## config.mk

```make
export PLATFORM = ihp-sg13g2
export DESIGN_NAME = l1_dcache_controller_flat
export DESIGN_NICKNAME = d
export VERILOG_FILES = /design/src/rtl/l1_dcache_controller_if.sv /design/src/rtl/l1_dcache_controller.sv /design/src/flat_wrapper.sv
export SDC_FILE = /design/constraint.sdc
export NUM_CORES = 1
export LEC_CHECK = 0
export BUFFER_PORTS_ARGS = -buffer_cell sg13g2_buf_1
export CAP_MARGIN = 0
export CORE_UTILIZATION = 52
export CTS_CLUSTER_SIZE = 5
export DETAILED_ROUTE_END_ITERATION = 7
export GPL_ROUTABILITY_DRIVEN = 0
export PLACE_DENSITY = 0.94
export SYNTH_ARGS = -nofsm -noshare
export SYNTH_HDL_FRONTEND = slang
export SYNTH_SLANG_ARGS = --single-unit
```

## constraint.sdc

```tcl
create_clock -name clk -period 1.7 [get_ports clk]
set_input_delay 0.17 -clock clk [delete_from_list [all_inputs] [get_ports clk]]
set_output_delay 0.17 -clock clk [all_outputs]
set_load 0.02 [all_outputs]
```

## src/rtl/l1_dcache_controller_if.sv

```systemverilog
// Signal bundle between the L1 D-cache controller and its core, array and memory neighbours.
// The master view is the controller; the slave view is the surrounding core LSU, arrays and memory.
interface l1_dcache_controller_if #(
    parameter int TAG_W   = 2,
    parameter int INDEX_W = 11,
    parameter int WORD_W  = 3,
    parameter int DATA_W  = 16
);
    localparam int ADDR_W = TAG_W + INDEX_W + WORD_W;

    logic              CoreReq;
    logic              CoreWrite;
    logic [ADDR_W-1:0] CoreAddr;
    logic [DATA_W-1:0] CoreWData;
    logic              CoreReady;
    logic              CoreDone;
    logic [DATA_W-1:0] CoreRData;
    logic              CoreHit;

    logic [INDEX_W-1:0] ArrIndex;
    logic [WORD_W-1:0]  ArrWordSel;
    logic               ArrValid;
    logic               ArrDirty;
    logic [TAG_W-1:0]   ArrTag;
    logic [DATA_W-1:0]  ArrRData;
    logic               ArrWe;
    logic [DATA_W-1:0]  ArrWData;
    logic               ArrMetaWe;
    logic [TAG_W-1:0]   ArrMetaTag;
    logic               ArrMetaValid;
    logic               ArrMetaDirty;

    logic              MemReq;
    logic              MemWrite;
    logic [ADDR_W-1:0] MemAddr;
    logic [DATA_W-1:0] MemWData;
    logic              MemAck;
    logic [DATA_W-1:0] MemRData;

    modport master (
        input  CoreReq, CoreWrite, CoreAddr, CoreWData,
        output CoreReady, CoreDone, CoreRData, CoreHit,
        output ArrIndex, ArrWordSel, ArrWe, ArrWData,
        output ArrMetaWe, ArrMetaTag, ArrMetaValid, ArrMetaDirty,
        input  ArrValid, ArrDirty, ArrTag, ArrRData,
        output MemReq, MemWrite, MemAddr, MemWData,
        input  MemAck, MemRData
    );

    modport slave (
        output CoreReq, CoreWrite, CoreAddr, CoreWData,
        input  CoreReady, CoreDone, CoreRData, CoreHit,
        input  ArrIndex, ArrWordSel, ArrWe, ArrWData,
        input  ArrMetaWe, ArrMetaTag, ArrMetaValid, ArrMetaDirty,
        output ArrValid, ArrDirty, ArrTag, ArrRData,
        input  MemReq, MemWrite, MemAddr, MemWData,
        output MemAck, MemRData
    );
endinterface

```

## src/rtl/l1_dcache_controller.sv

```systemverilog
// Sequencer for a direct-mapped write-back L1 data cache: tag check, dirty victim write-back
// and word-serial refill against externally held, combinationally read cache arrays.
module l1_dcache_controller #(
    parameter int TAG_W   = 2,
    parameter int INDEX_W = 11,
    parameter int WORD_W  = 3,
    parameter int DATA_W  = 16
) (
    input  logic                   clk,
    input  logic                   reset,
    l1_dcache_controller_if.master bus
);
    // state  | meaning
    // IDLE   | ready for a core access; CoreDone of the previous access shows here
    // LOOKUP | tag compare against the latched address
    // WBACK  | stream the dirty victim block to memory, one word per MemAck
    // INVAL  | clear valid/dirty so a partially refilled block never looks valid
    // REFILL | fetch the requested block from memory into the data array
    // UPDATE | install the new tag as valid and clean, then retry the lookup

    localparam int ADDR_W = TAG_W + INDEX_W + WORD_W;
    localparam logic [WORD_W-1:0] LAST_WORD = '1;

    typedef enum logic [2:0] {
        IDLE   = 3'd0,
        LOOKUP = 3'd1,
        WBACK  = 3'd2,
        INVAL  = 3'd3,
        REFILL = 3'd4,
        UPDATE = 3'd5
    } state_t;

    state_t             state, stateNext;
    logic [WORD_W-1:0]  cnt, cntNext;

    logic               reqWrite;
    logic [TAG_W-1:0]   reqTag;
    logic [INDEX_W-1:0] reqIndex;
    logic [WORD_W-1:0]  reqWord;
    logic [DATA_W-1:0]  reqWData;
    logic               missFlag;

    logic               coreDone;
    logic               coreHit;
    logic [DATA_W-1:0]  coreRData;

    logic               hit;

    logic [WORD_W-1:0]  arrWordSel;
    logic               arrWe;
    logic [DATA_W-1:0]  arrWData;
    logic               arrMetaWe;
    logic               arrMetaValid;
    logic               arrMetaDirty;
    logic               memReq;
    logic               memWrite;
    logic [ADDR_W-1:0]  memAddr;

    assign hit = bus.ArrValid && (bus.ArrTag == reqTag);

    always_ff @(posedge clk) begin
        if (reset) begin
            state     <= IDLE;
            cnt       <= '0;
            reqWrite  <= 1'b0;
            reqTag    <= '0;
            reqIndex  <= '0;
            reqWord   <= '0;
            reqWData  <= '0;
            missFlag  <= 1'b0;
            coreDone  <= 1'b0;
            coreHit   <= 1'b0;
            coreRData <= '0;
        end else begin
            state    <= stateNext;
            cnt      <= cntNext;
            coreDone <= 1'b0;
            case (state)
                IDLE: begin
                    if (bus.CoreReq) begin
                        reqWrite <= bus.CoreWrite;
                        {reqTag, reqIndex, reqWord} <= bus.CoreAddr;
                        reqWData <= bus.CoreWData;
                        missFlag <= 1'b0;
                    end
                end
                LOOKUP: begin
                    if (hit) begin
                        coreDone <= 1'b1;
                        coreHit  <= ~missFlag;
                        if (!reqWrite) begin
                            coreRData <= bus.ArrRData;
                        end
                    end else begin
                        missFlag <= 1'b1;
                    end
                end
                default: ;
            endcase
        end
    end

    always_comb begin
        stateNext    = state;
        cntNext      = cnt;
        arrWordSel   = reqWord;
        arrWe        = 1'b0;
        arrWData     = reqWData;
        arrMetaWe    = 1'b0;
        arrMetaValid = 1'b0;
        arrMetaDirty = 1'b0;
        memReq       = 1'b0;
        memWrite     = 1'b0;
        memAddr      = {reqTag, reqIndex, cnt};
        case (state)
            IDLE: begin
                if (bus.CoreReq) begin
                    stateNext = LOOKUP;
                end
            end
            LOOKUP: begin
                if (hit) begin
                    stateNext = IDLE;
                    if (reqWrite) begin
                        arrWe        = 1'b1;
                        arrMetaWe    = 1'b1;
                        arrMetaValid = 1'b1;
                        arrMetaDirty = 1'b1;
                    end
                end else begin
                    cntNext   = '0;
                    stateNext = (bus.ArrValid && bus.ArrDirty) ? WBACK : INVAL;
                end
            end
            WBACK: begin
                // Victim tag still sits in the tag array; nothing is rewritten until INVAL.
                arrWordSel = cnt;
                memReq     = 1'b1;
                memWrite   = 1'b1;
                memAddr    = {bus.ArrTag, reqIndex, cnt};
                if (bus.MemAck) begin
                    cntNext = cnt + 1'b1;
                    if (cnt == LAST_WORD) begin
                        stateNext = INVAL;
                    end
                end
            end
            INVAL: begin
                arrMetaWe = 1'b1;
                stateNext = REFILL;
            end
            REFILL: begin
                arrWordSel = cnt;
                memReq     = 1'b1;
                arrWData   = bus.MemRData;
                if (bus.MemAck) begin
                    arrWe   = 1'b1;
                    cntNext = cnt + 1'b1;
                    if (cnt == LAST_WORD) begin
                        stateNext = UPDATE;
                    end
                end
            end
            UPDATE: begin
                arrMetaWe    = 1'b1;
                arrMetaValid = 1'b1;
                stateNext    = LOOKUP;
            end
            default: stateNext = IDLE;
        endcase
    end

    assign bus.CoreReady    = (state == IDLE);
    assign bus.CoreDone     = coreDone;
    assign bus.CoreHit      = coreHit;
    assign bus.CoreRData    = coreRData;

    assign bus.ArrIndex     = reqIndex;
    assign bus.ArrWordSel   = arrWordSel;
    assign bus.ArrWe        = arrWe;
    assign bus.ArrWData     = arrWData;
    assign bus.ArrMetaWe    = arrMetaWe;
    assign bus.ArrMetaTag   = reqTag;
    assign bus.ArrMetaValid = arrMetaValid;
    assign bus.ArrMetaDirty = arrMetaDirty;

    assign bus.MemReq       = memReq;
    assign bus.MemWrite     = memWrite;
    assign bus.MemAddr      = memAddr;
    assign bus.MemWData     = bus.ArrRData;
endmodule

```

## src/flat_wrapper.sv

```systemverilog
// flat-port wrapper written by rule: the top's interface ports become plain ports
module l1_dcache_controller_flat 
#(
    parameter int TAG_W   = 2,
    parameter int INDEX_W = 11,
    parameter int WORD_W  = 3,
    parameter int DATA_W  = 16
)
  (clk, reset, bus_CoreReq, bus_CoreWrite, bus_CoreAddr, bus_CoreWData, bus_CoreReady, bus_CoreDone, bus_CoreRData, bus_CoreHit, bus_ArrIndex, bus_ArrWordSel, bus_ArrWe, bus_ArrWData, bus_ArrMetaWe, bus_ArrMetaTag, bus_ArrMetaValid, bus_ArrMetaDirty, bus_ArrValid, bus_ArrDirty, bus_ArrTag, bus_ArrRData, bus_MemReq, bus_MemWrite, bus_MemAddr, bus_MemWData, bus_MemAck, bus_MemRData);
  l1_dcache_controller_if #(.TAG_W(TAG_W), .INDEX_W(INDEX_W), .WORD_W(WORD_W), .DATA_W(DATA_W)) bus_i ();
  input  logic clk;
  input  logic reset;
  input wire logic [$bits(bus_i.CoreReq)-1:0] bus_CoreReq;
  input wire logic [$bits(bus_i.CoreWrite)-1:0] bus_CoreWrite;
  input wire logic [$bits(bus_i.CoreAddr)-1:0] bus_CoreAddr;
  input wire logic [$bits(bus_i.CoreWData)-1:0] bus_CoreWData;
  output wire logic [$bits(bus_i.CoreReady)-1:0] bus_CoreReady;
  output wire logic [$bits(bus_i.CoreDone)-1:0] bus_CoreDone;
  output wire logic [$bits(bus_i.CoreRData)-1:0] bus_CoreRData;
  output wire logic [$bits(bus_i.CoreHit)-1:0] bus_CoreHit;
  output wire logic [$bits(bus_i.ArrIndex)-1:0] bus_ArrIndex;
  output wire logic [$bits(bus_i.ArrWordSel)-1:0] bus_ArrWordSel;
  output wire logic [$bits(bus_i.ArrWe)-1:0] bus_ArrWe;
  output wire logic [$bits(bus_i.ArrWData)-1:0] bus_ArrWData;
  output wire logic [$bits(bus_i.ArrMetaWe)-1:0] bus_ArrMetaWe;
  output wire logic [$bits(bus_i.ArrMetaTag)-1:0] bus_ArrMetaTag;
  output wire logic [$bits(bus_i.ArrMetaValid)-1:0] bus_ArrMetaValid;
  output wire logic [$bits(bus_i.ArrMetaDirty)-1:0] bus_ArrMetaDirty;
  input wire logic [$bits(bus_i.ArrValid)-1:0] bus_ArrValid;
  input wire logic [$bits(bus_i.ArrDirty)-1:0] bus_ArrDirty;
  input wire logic [$bits(bus_i.ArrTag)-1:0] bus_ArrTag;
  input wire logic [$bits(bus_i.ArrRData)-1:0] bus_ArrRData;
  output wire logic [$bits(bus_i.MemReq)-1:0] bus_MemReq;
  output wire logic [$bits(bus_i.MemWrite)-1:0] bus_MemWrite;
  output wire logic [$bits(bus_i.MemAddr)-1:0] bus_MemAddr;
  output wire logic [$bits(bus_i.MemWData)-1:0] bus_MemWData;
  input wire logic [$bits(bus_i.MemAck)-1:0] bus_MemAck;
  input wire logic [$bits(bus_i.MemRData)-1:0] bus_MemRData;
  assign bus_i.CoreReq = bus_CoreReq;
  assign bus_i.CoreWrite = bus_CoreWrite;
  assign bus_i.CoreAddr = bus_CoreAddr;
  assign bus_i.CoreWData = bus_CoreWData;
  assign bus_CoreReady = bus_i.CoreReady;
  assign bus_CoreDone = bus_i.CoreDone;
  assign bus_CoreRData = bus_i.CoreRData;
  assign bus_CoreHit = bus_i.CoreHit;
  assign bus_ArrIndex = bus_i.ArrIndex;
  assign bus_ArrWordSel = bus_i.ArrWordSel;
  assign bus_ArrWe = bus_i.ArrWe;
  assign bus_ArrWData = bus_i.ArrWData;
  assign bus_ArrMetaWe = bus_i.ArrMetaWe;
  assign bus_ArrMetaTag = bus_i.ArrMetaTag;
  assign bus_ArrMetaValid = bus_i.ArrMetaValid;
  assign bus_ArrMetaDirty = bus_i.ArrMetaDirty;
  assign bus_i.ArrValid = bus_ArrValid;
  assign bus_i.ArrDirty = bus_ArrDirty;
  assign bus_i.ArrTag = bus_ArrTag;
  assign bus_i.ArrRData = bus_ArrRData;
  assign bus_MemReq = bus_i.MemReq;
  assign bus_MemWrite = bus_i.MemWrite;
  assign bus_MemAddr = bus_i.MemAddr;
  assign bus_MemWData = bus_i.MemWData;
  assign bus_i.MemAck = bus_MemAck;
  assign bus_i.MemRData = bus_MemRData;
  l1_dcache_controller #(.TAG_W(TAG_W), .INDEX_W(INDEX_W), .WORD_W(WORD_W), .DATA_W(DATA_W)) u_core (.clk(clk), .reset(reset), .bus(bus_i));
endmodule
```

==> metrics, run 1 <==
core box area=0.0105 mm²; Max Transition Viols Final=0; critical path type=reg2out; clock slew at reported path FFs=0.03 ns; Required @ worst endpoint=1.53 ns; CTS tree=built; Worst slew margin=90.2%; maximum fanout along the worst path=8; root buffer cell=buf_4; min Tclk post-route=1.54 ns; flops & latches, synth=58; Die X-Extent=139 µm; Yosys Warn Count=1; total global routing overflow=0; Longest Clk Path Bufs=2; HPWL after detailed placement=11300 µm; Final Cycle Share=90.9%; Post-Place Cells=538; Worst VDD drop=5230 µV; I/O Buffers=161; Post-Syn Instances=342; setup tns final=0 ns; Post-Layout Cell Count=580; XOR/XNOR Fraction of Synth Area=0.781%; share of cells above drive strength 1=4.83%; DIE AREA=0.0192 mm²; Place WS=0.400 ns; RSZ-0062 raised after global routing=no; Netlist cell types=31; diode count=0; Mean Syn Cell Area=16.3 µm²; Cell Area, Synth=0.00557 mm²; Initial DRC Count=223; main combinational cell family by area after synthesis=simple AND/OR/NAND/NOR gates; number of CTS-inserted buffers=17; failing checks=max-fanout violations; P&R area growth vs syn=36.1%; Starting Density=52.9%; complex-gate fraction of the synthesized area=13.0%; ANT nets after route=0; DRC viols=0; I/O pin count=162; HP Class=in2reg; initial antenna violation count=0; worst slew pin tran=0.245 ns; Setup crit start kind=flop; n_taps=0; Clock Latency Late Sink=0.33 ns; simple-gate share of the synthesized area=18.2%; Leakage Power=0.224 µW; cell area power density=515 mW/mm²; Global Route Usage Sum=9.68%; setup ws final=0.155 ns; first-pass GRT wire length=20500 µm; cells on worst reg2reg path=6; filler cell count=515; DRT Pass-1 Iters=4; total number of vias=3092; Synth Flop Type=dfrbpq_1; die span in y=139 µm; pin count of the biggest net entering global routing=17; row count=27; vias in the first global route=2984; WL per Instance=23.9 µm; Clock Skew=0.00416 ns; Seq/Total Area, Yosys=51.0%; area of the multi-input gates=0.00218 mm²; post-synthesis mux area share=7.16%; count of final setup violators=0; htree depth=4; Max Cap Viol=0; Peak Freq=647 MHz; max-fanout violation count=1; final-report hold violation count=0; CTS Sinks=58; CP Data Arrival Time=1.37 ns; Worst Setup End Kind=output port; Nets=649; status=complete, but fails checks; Routed WL=13800 µm; hold-critical path depth=3; Seq. cell area=0.00284 mm²; vias per cell=5.33
critical path, cell delays in order (launching register included):
cell and delay (ns):
dfrbpq_1 0.23, inv_1 0.12, nand3_1 0.14, buf_1 0.10, buf_2 0.14, mux2_1 0.17
buf_1 0.14
placed cells by master (no fill, tap or decap), types with 2 or more instances in the layout:
| master | netlist | layout |
|---|---|---|
| tiehi | 1 | 58 |
| inv_1 | 6 | 12 |
| nor3_2 | 2 | 2 |
| a221oi_1 | 2 | 2 |
| nor2_1 | 4 | 4 |
| dfrbpq_1 | 58 | 58 |
| nand3_1 | 21 | 21 |
| buf_1 | 39 | 191 |
| nor2b_1 | 2 | 2 |
| nand2_1 | 71 | 70 |
| nand2b_1 | 2 | 2 |
| nor4_1 | 4 | 4 |
| and2_1 | 2 | 2 |
| xnor2_1 | 2 | 2 |
| or2_1 | 2 | 2 |
| a21oi_1 | 57 | 57 |
| mux2_1 | 22 | 22 |
| buf_2 | 4 | 3 |
| buf_8 | 6 | 16 |
| dlygate4sd3_1 | 0 | 16 |
| o21ai_1 | 17 | 17 |
| nand2_2 | 1 | 2 |
| nor3_1 | 2 | 2 |
| a22oi_1 | 2 | 2 |
| and3_1 | 4 | 4 |
registers in the layout, indices dropped and copies added, names as in the netlist:
register and flops:
u_core.bus.ArrIndex 11, u_core.bus.ArrMetaTag 2, u_core.bus.CoreDone 1, u_core.bus.CoreHit 1, u_core.bus.CoreRData 16, u_core.cnt 3
u_core.missFlag 1, u_core.reqWData 16, u_core.reqWord 3, u_core.reqWrite 1, u_core.state 3
cell families after synthesis:
family	count (synthesis)
compound gates	78
xor+xnor	3
buf+inv	59
flops	58
mux	22
other cells	1
simple gates	121
routing by layer:
metal | vias up | global-route usage, % | routed length, µm
Metal5 | - | 0 | 0
Metal4 | 0 | 0 | 608
Metal3 | 103 | 13.4 | 5420
Metal2 | 1392 | 27.1 | 7810
Metal1 | 1597 | - | -
Yosys cell counts, drive strengths merged (3+ instances only):
library cell | number | area share (%)
nand2 | 72 | 9.4
dfrbpq | 58 | 51
a21oi | 57 | 9.3
buf | 52 | 9.0
mux2 | 22 | 7.2
nand3 | 21 | 3.4
o21ai | 17 | 2.8
inv | 7 | 0.72
nor2 | 5 | 0.72
and3 | 4 | 0.91
nor3 | 4 | 0.91
nor4 | 4 | 0.78
nand2b | 3 | 0.59
repair_timing:
action / 4_1_cts / 5_1_grt
hold buffers: 1 / 15
resized for setup: 0 / 2
setup buffers: 0 / 3
setup endpoints to repair: 0 / 16
hold endpoints to repair: 1 / 15
metrics by stage:
stage          hold slack [ns]  power [µW]  area, µm²  utilization, %
4_1_cts               0.000697        3900       7310            69.4
5_1_grt              -0.000568        4080       7590            72.0
3_3_place_gp             0.285        2750       6870            65.3
6_report                0.0112        3910       7590            72.0
3_5_place_dp             0.295        2780       6870            65.3
2_1_floorplan            0.276        2610       5990               -
worst paths after layout:
check,from,endpoint,slack [ns]
setup / recovery,u_core.state[0]$_SDFFE_PP0P_,bus_ArrWData[11],0.16
hold / removal,bus_CoreWData[15],u_core.reqWData[15]$_SDFFE_PP0P_,0.01
setup reg to reg,u_core.state[1]$_SDFFE_PP0P_,u_core.reqWData[1]$_SDFFE_PP0P_,0.40
hold reg to reg,u_core.bus.CoreHit$_SDFFE_PP0P_,u_core.bus.CoreHit$_SDFFE_PP0P_,0.30
power breakdown:
group	switching [µW]	internal (µW)
clock network	392	717
logic	461	266
registers	60.2	2010
layout make-up:
cell class                 count  share of cell area [%]
sequential                    58                    37.5
multi-input combinational    224                    28.8
timing repair buffer         210                    22.1
tie                           58                    5.55
clock buffer                  17                    5.17
inverter                       7                   0.526
clock inverter                 6                   0.431
Note: power is estimated with default switching activity, not from simulation.
==> run 2, diff against run 1 <==
--- a/config.mk
+++ b/config.mk
@@ -12,6 +12,7 @@
 export DETAILED_ROUTE_END_ITERATION = 7
 export GPL_ROUTABILITY_DRIVEN = 0
 export PLACE_DENSITY = 0.94
+export REMOVE_ABC_BUFFERS = 1
 export SYNTH_ARGS = -nofsm -noshare
 export SYNTH_HDL_FRONTEND = slang
 export SYNTH_SLANG_ARGS = --single-unit
==> run 2 against run 1 <==
  * The flow still finishes with violations (max-fanout violations)
  * Clock skew barely moved
  * First-iteration DRC count rose by 40%
  * Core utilization fell by 0.65 points
  * Design area fell by 0.91%
  * Register-to-register slack improved by 0.05 ns
  * Wire length rose by 3.4%
  * Critical path type unchanged
==> metrics, run 2 (synthesized netlist as in run 1, its figures left out) <==
Initial DRC Count=312 (+40%); RSZ-0062 raised after global routing=no; Leakage Power=0.237 µW (+5.8%); Nets=645 (-0.62%); root buffer cell=buf_4; DIE AREA=0.0192 mm² (unchanged); worst r2r src=u_core.state[1]$_SDFFE_PP0P_; worst reg2reg path endpoint=u_core.reqWData[5]$_SDFFE_PP0P_; final core utilization=71.4% (-0.65 points); area of the multi-input gates=0.00218 mm² (-0.17%); Final Cycle Share=93.8% (+3.0 points); failing checks=max-fanout violations; Clock Skew=0.00455 ns (+0.000393 ns); post-CTS setup buffer count=0 (unchanged); P&R area growth vs syn=34.9%; Setup crit start kind=flop; worst slew pin tran=0.315 ns (+0.0694 ns); total global routing overflow=0 (unchanged); row count=27 (unchanged); initial antenna violation count=0 (unchanged); critical path type=reg2out; maximum fanout along the worst path=8 (unchanged); HPWL after detailed placement=11700 µm (+3.4%); Required @ worst endpoint=1.53 ns (about the same); CP Data Arrival Time=1.43 ns (+0.06 ns); clock slew at reported path FFs=0.03 ns (about the same); ANT nets after route=0 (unchanged); final-report hold violation count=0 (unchanged); setup tns final=0 ns (unchanged); Die X-Extent=139 µm (unchanged); DRC viols=0 (unchanged); CTS Sinks=58 (unchanged); Longest Clk Path Bufs=2 (unchanged); Hold Startpoint=bus_CoreWData[15]; reg2reg setup slack=0.45 ns (+0.05 ns); status=complete, but fails checks; vias in the first global route=3161 (+5.9%); WL per Instance=24.8 µm (+4.1%); n_taps=0 (unchanged); vias per cell=5.45 (+2.3%); most common cell after layout, fill and taps aside=buf_1; number of CTS-inserted buffers=17 (unchanged); min Tclk post-route=1.60 ns (+0.0503 ns); CTS tree=built; die span in y=139 µm (unchanged); total number of vias=3141 (+1.6%); htree depth=4 (unchanged); Max Transition Viols Final=0 (unchanged); Worst slew margin=87.5% (-2.8 points); HP Class=in2reg; share of cells above drive strength 1=4.69% (-0.14 points); Starting Density=52.9% (unchanged); I/O Buffers=161 (unchanged); DRT Pass-1 Iters=5 (+1); diode count=0 (unchanged); max-fanout violation count=1 (unchanged); Worst VDD drop=6070 µV (+16%); Clock Latency Late Sink=0.33 ns (about the same); first-pass GRT wire length=21500 µm (+5.0%); Global Route Usage Sum=10.2% (+0.50 points); count of final setup violators=0 (unchanged); Routed WL=14300 µm (+3.4%); Max Cap Viol=0 (unchanged); hold-critical path depth=3 (unchanged); pin count of the biggest net entering global routing=17 (unchanged); Worst Setup End Kind=output port; leading cell types in the layout, fill and taps excluded=buf_1 (191), nand2_1 (71), dfrbpq_1 (58), tiehi (58), a21oi_1 (57); filler cell count=471 (-8.5%); Seq. cell area=0.00284 mm² (unchanged); Final Power=3910 µW (+0.17%); I/O pin count=162 (unchanged); cells on worst reg2reg path=6 (unchanged); core box area=0.0105 mm² (unchanged); Hold EP=u_core.reqWData[15]$_SDFFE_PP0P_; cell area power density=521 mW/mm² (+1.1%); Peak Freq=627 MHz (-3.2%)
[run 2: cell types whose count changed in the layout (fill, tap and decap cells not counted), sizes merged]
cell / delta
dlygate4sd3: -4
[run 2: layer usage]
layer / routed length [µm] / GRT usage (%) / vias to the layer above / part of all wire, %
Metal1: - / - / 1587 / -
Metal2: 7170 / 25.5 / 1409 / 50
Metal3: 6360 / 15.9 / 143 / 44
Metal4: 767 / 0.535 / 2 / 5.4
Metal5: 4 / 0 / - / 0.028
[run 2: cell type report]
class	count	area share, %
clock buffers	17	5.21
clock inverters	6	0.434
inverters	7	0.531
multi-input cells	224	29.0
flip-flops and latches	58	37.8
tie cells	58	5.60
repair buffers	206	21.4
[run 2: how the worst max path moves through the flow]
stage / depth (start not counted) / startpoint / slack, ns / endpoint
global placement: 5 / u_core.state[0]$_SDFFE_PP0P_ / 0.47 / bus_ArrWData[11]
global route: 5 / u_core.state[0]$_SDFFE_PP0P_ / 0.007 / bus_ArrWData[6]
detailed placement: 5 / u_core.state[0]$_SDFFE_PP0P_ / 0.41 / bus_ArrWData[11]
finish: 5 / u_core.state[0]$_SDFFE_PP0P_ / 0.10 / bus_ArrWData[6]
floorplan: 2 / u_core.state[2]$_SDFFE_PP0P_ / 0.30 / bus_ArrWData[0]
CTS: 5 / u_core.state[0]$_SDFFE_PP0P_ / 0.05 / bus_ArrWData[11]
[run 2: where the power goes]
part           internal [µW]  total, µW  switching, µW
combinational            263        727            465
sequential              2010       2070           64.4
clock                    718       1110            393
total                   2990       3910            922
[run 2: critical path, stage by stage (launching register included)]
cell      delay, ns
dfrbpq_1       0.24
inv_1          0.11
nand3_1        0.22
buf_2          0.21
mux2_1         0.17
buf_1          0.15
[run 2: stage by stage]
step	area, µm²	hold WS (ns)	worst slack [ns]	std cells
detailed placement	6890	0.293	0.414	541
finish	7520	0.0166	0.105	576
CTS	7430	0.00145	0.0537	571
global route	7520	0.00137	0.00680	576
global placement	6890	0.289	0.474	541
floorplan	5480	0.223	0.305	347
[run 2: what timing repair did]
action | CTS | global route
endpoints found under the hold margin | 7 | 5
gates resized for setup | 0 | 2
hold buffers | 7 | 5
setup endpoints to repair | 0 | 15
==> run 3, diff against run 2 <==
--- a/config.mk
+++ b/config.mk
@@ -7,12 +7,11 @@
 export LEC_CHECK = 0
 export BUFFER_PORTS_ARGS = -buffer_cell sg13g2_buf_1
 export CAP_MARGIN = 0
-export CORE_UTILIZATION = 52
+export CORE_UTILIZATION = 48
 export CTS_CLUSTER_SIZE = 5
 export DETAILED_ROUTE_END_ITERATION = 7
 export GPL_ROUTABILITY_DRIVEN = 0
-export PLACE_DENSITY = 0.94
-export REMOVE_ABC_BUFFERS = 1
+export PLACE_DENSITY = 0.88
 export SYNTH_ARGS = -nofsm -noshare
 export SYNTH_HDL_FRONTEND = slang
 export SYNTH_SLANG_ARGS = --single-unit
==> constraint.sdc (replaced) <==
create_clock -name clk -period 1.6 [get_ports clk]
set_input_delay 0.16 -clock clk [delete_from_list [all_inputs] [get_ports clk]]
set_output_delay 0.16 -clock clk [all_outputs]
set_load 0.02 [all_outputs]
==> run 3 against run 2 <==
  * The flow still finishes with violations (max-fanout violations)
  * Largest power group unchanged
  * Sequential power up 6%
  * Final cell count grew 1.0%
  * Largest cell class unchanged
  * Worst hold slack got worse by 0.0073 ns
  * Register-to-register slack worse by 0.11 ns
  * Critical path type unchanged
  * Count of clock-buffer cells in the layout stayed put
  * Global-route usage down 0.99 points
  * Core utilization decreased by 4.1 points
  * Power rose by 6.4%
  * Clock power up 7%
==> metrics, run 3 (synthesized netlist as in run 1, its figures left out) <==
P&R area growth vs syn=36.7%; I/O Buffers=161 (unchanged); vias per cell=5.13 (-5.9%); cells on worst reg2reg path=6 (unchanged); Hold Worst Slack=0.00927 ns (-0.00730 ns); Max Transition Viols Final=0 (unchanged); first-pass GRT wire length=20600 µm (-4.1%); initial antenna violation count=0 (unchanged); Initial DRC Count=145 (-54%); reg2reg setup slack=0.34 ns (-0.11 ns); row count=28 (+3.7%); clock slew at reported path FFs=0.03 ns (about the same); Die X-Extent=143 µm (+3.1%); count of final setup violators=0 (unchanged); I/O pin count=162 (unchanged); leading cell types in the layout, fill and taps excluded=buf_1 (192), nand2_1 (70), dfrbpq_1 (58), tiehi (58), a21oi_1 (57); n_taps=0 (unchanged); min Tclk post-route=1.56 ns; Worst VDD drop=7820 µV (+29%); Global Route Usage Sum=9.19% (-0.99 points); filler cell count=569 (+21%); Setup crit start kind=flop; HPWL after detailed placement=11100 µm (-5.1%); ANT nets after route=0 (unchanged); worst r2r src=u_core.bus.ArrMetaTag[0]$_SDFFE_PP0P_; max-fanout violation count=1 (unchanged); number of CTS-inserted buffers=17 (unchanged); most common cell after layout, fill and taps aside=buf_1; Hold Startpoint=bus_CoreWData[7]; WL per Instance=23.3 µm (-6.1%); Peak Freq=641 MHz; Max Cap Viol=0 (unchanged); hold-critical path depth=3 (unchanged); root buffer cell=buf_4; Nets=651 (+0.93%); cell area power density=547 mW/mm² (+5.0%); Cell Area, Placed=0.00689 mm² (about the same); Leakage Power=0.273 µW (+15%); failing checks=max-fanout violations; Final Cycle Share=97.5%; htree depth=4 (unchanged); vias in the first global route=3068 (-2.9%); critical path type=reg2out; maximum fanout along the worst path=8 (unchanged); Worst Setup End Kind=output port; total number of vias=2985 (-5.0%); status=complete, but fails checks; Longest Clk Path Bufs=2 (unchanged); fin area=0.00762 mm² (+1.4%); die span in y=143 µm (+3.1%); DIE AREA=0.0204 mm² (+6.2%); worst reg2reg path endpoint=u_core.bus.CoreRData[9]$_SDFFE_PP0P_; Worst slew margin=91.8% (+4.4 points); core box area=0.0113 mm² (+7.6%); final core utilization=67.2% (-4.1 points); worst slew pin tran=0.205 ns (-0.109 ns); Routed WL=13600 µm (-5.2%); DRT Pass-1 Iters=4 (-1); share of cells above drive strength 1=4.98% (+0.30 points); Starting Density=49.2% (-3.7 points); CTS tree=built; CTS Sinks=58 (unchanged); Metal4 WL post-DR=341 µm (-56%); DRT Metal2 WL=7820 µm (+9.1%); final-report hold violation count=0 (unchanged); Clock Skew=0.00356 ns (-0.000989 ns); Metal3 WL post-DR=5410 µm (-15%); Required @ worst endpoint=1.44 ns (-0.09 ns); HP Class=in2reg; pin count of the biggest net entering global routing=17 (unchanged); DRC viols=0 (unchanged); Final Power=4170 µW (+6.4%); diode count=0 (unchanged); setup tns final=0 ns (unchanged); Hold EP=u_core.reqWData[7]$_SDFFE_PP0P_; Clock Latency Late Sink=0.32 ns (about the same); total global routing overflow=0 (unchanged); CP Data Arrival Time=1.40 ns (-0.03 ns)
==> run 3: worst max-delay path, stage by stage (launching register included) <==
cell	delay, ns
dfrbpq_1	0.23
buf_4	0.15
xor2_1	0.21
nand2_2	0.13
inv_2	0.08
mux2_1	0.17
buf_1	0.11
==> run 3: metrics by stage <==
stage	std cells	worst slack, ns
floorplan	399	0.505
global placement	541	0.346
detailed placement	541	0.314
CTS	578	0.00151
global route	582	-0.0475
finish	582	0.0406
==> run 3: worst max path at each step <==
stage | start | end | slack (ns) | cells after the start
2_1_floorplan | u_core.bus.ArrMetaTag[0]$_SDFFE_PP0P_ | bus_ArrMetaWe | 0.50 | 5
3_3_place_gp | u_core.state[0]$_SDFFE_PP0P_ | bus_ArrWData[4] | 0.35 | 5
3_5_place_dp | u_core.state[0]$_SDFFE_PP0P_ | bus_ArrWData[2] | 0.31 | 5
4_1_cts | u_core.state[2]$_SDFFE_PP0P_ | bus_ArrWordSel[0] | 0.002 | 6
5_1_grt | u_core.state[2]$_SDFFE_PP0P_ | bus_ArrWordSel[0] | -0.05 | 6
6_report | u_core.state[2]$_SDFFE_PP0P_ | bus_ArrWordSel[0] | 0.04 | 6
==> run 3: per-layer routing <==
layer,global-route usage (%),share of wire [%],vias up
Metal1,-,-,1603
Metal2,25.7,58,1317
Metal3,12.5,40,65
Metal4,0.161,2.5,0
Metal5,0,0,-
==> run 3: repair_timing <==
item,CTS,global route
setup buffers,1,1
endpoints found under the setup margin,15,18
pin swaps,1,1
gates resized for setup,0,6
hold buffers,13,3
endpoints found under the hold margin,13,3
==> run 3: cell type report <==
cell class              instances  area (µm²)  share of cell area [%]
repair buffers                212        1710                    22.4
clock inverters                 6        32.7                   0.429
multi-input cells             224        2180                    28.7
inverters                       7        39.9                   0.524
flip-flops and latches         58        2840                    37.3
clock buffers                  17         392                    5.14
tie cells                      58         421                    5.53
==> run 3: report_power, final <==
part / internal [µW] / total (µW) / switching (µW)
sequential: 2140 / 2200 / 61.7
clock: 762 / 1190 / 425
combinational: 287 / 782 / 494
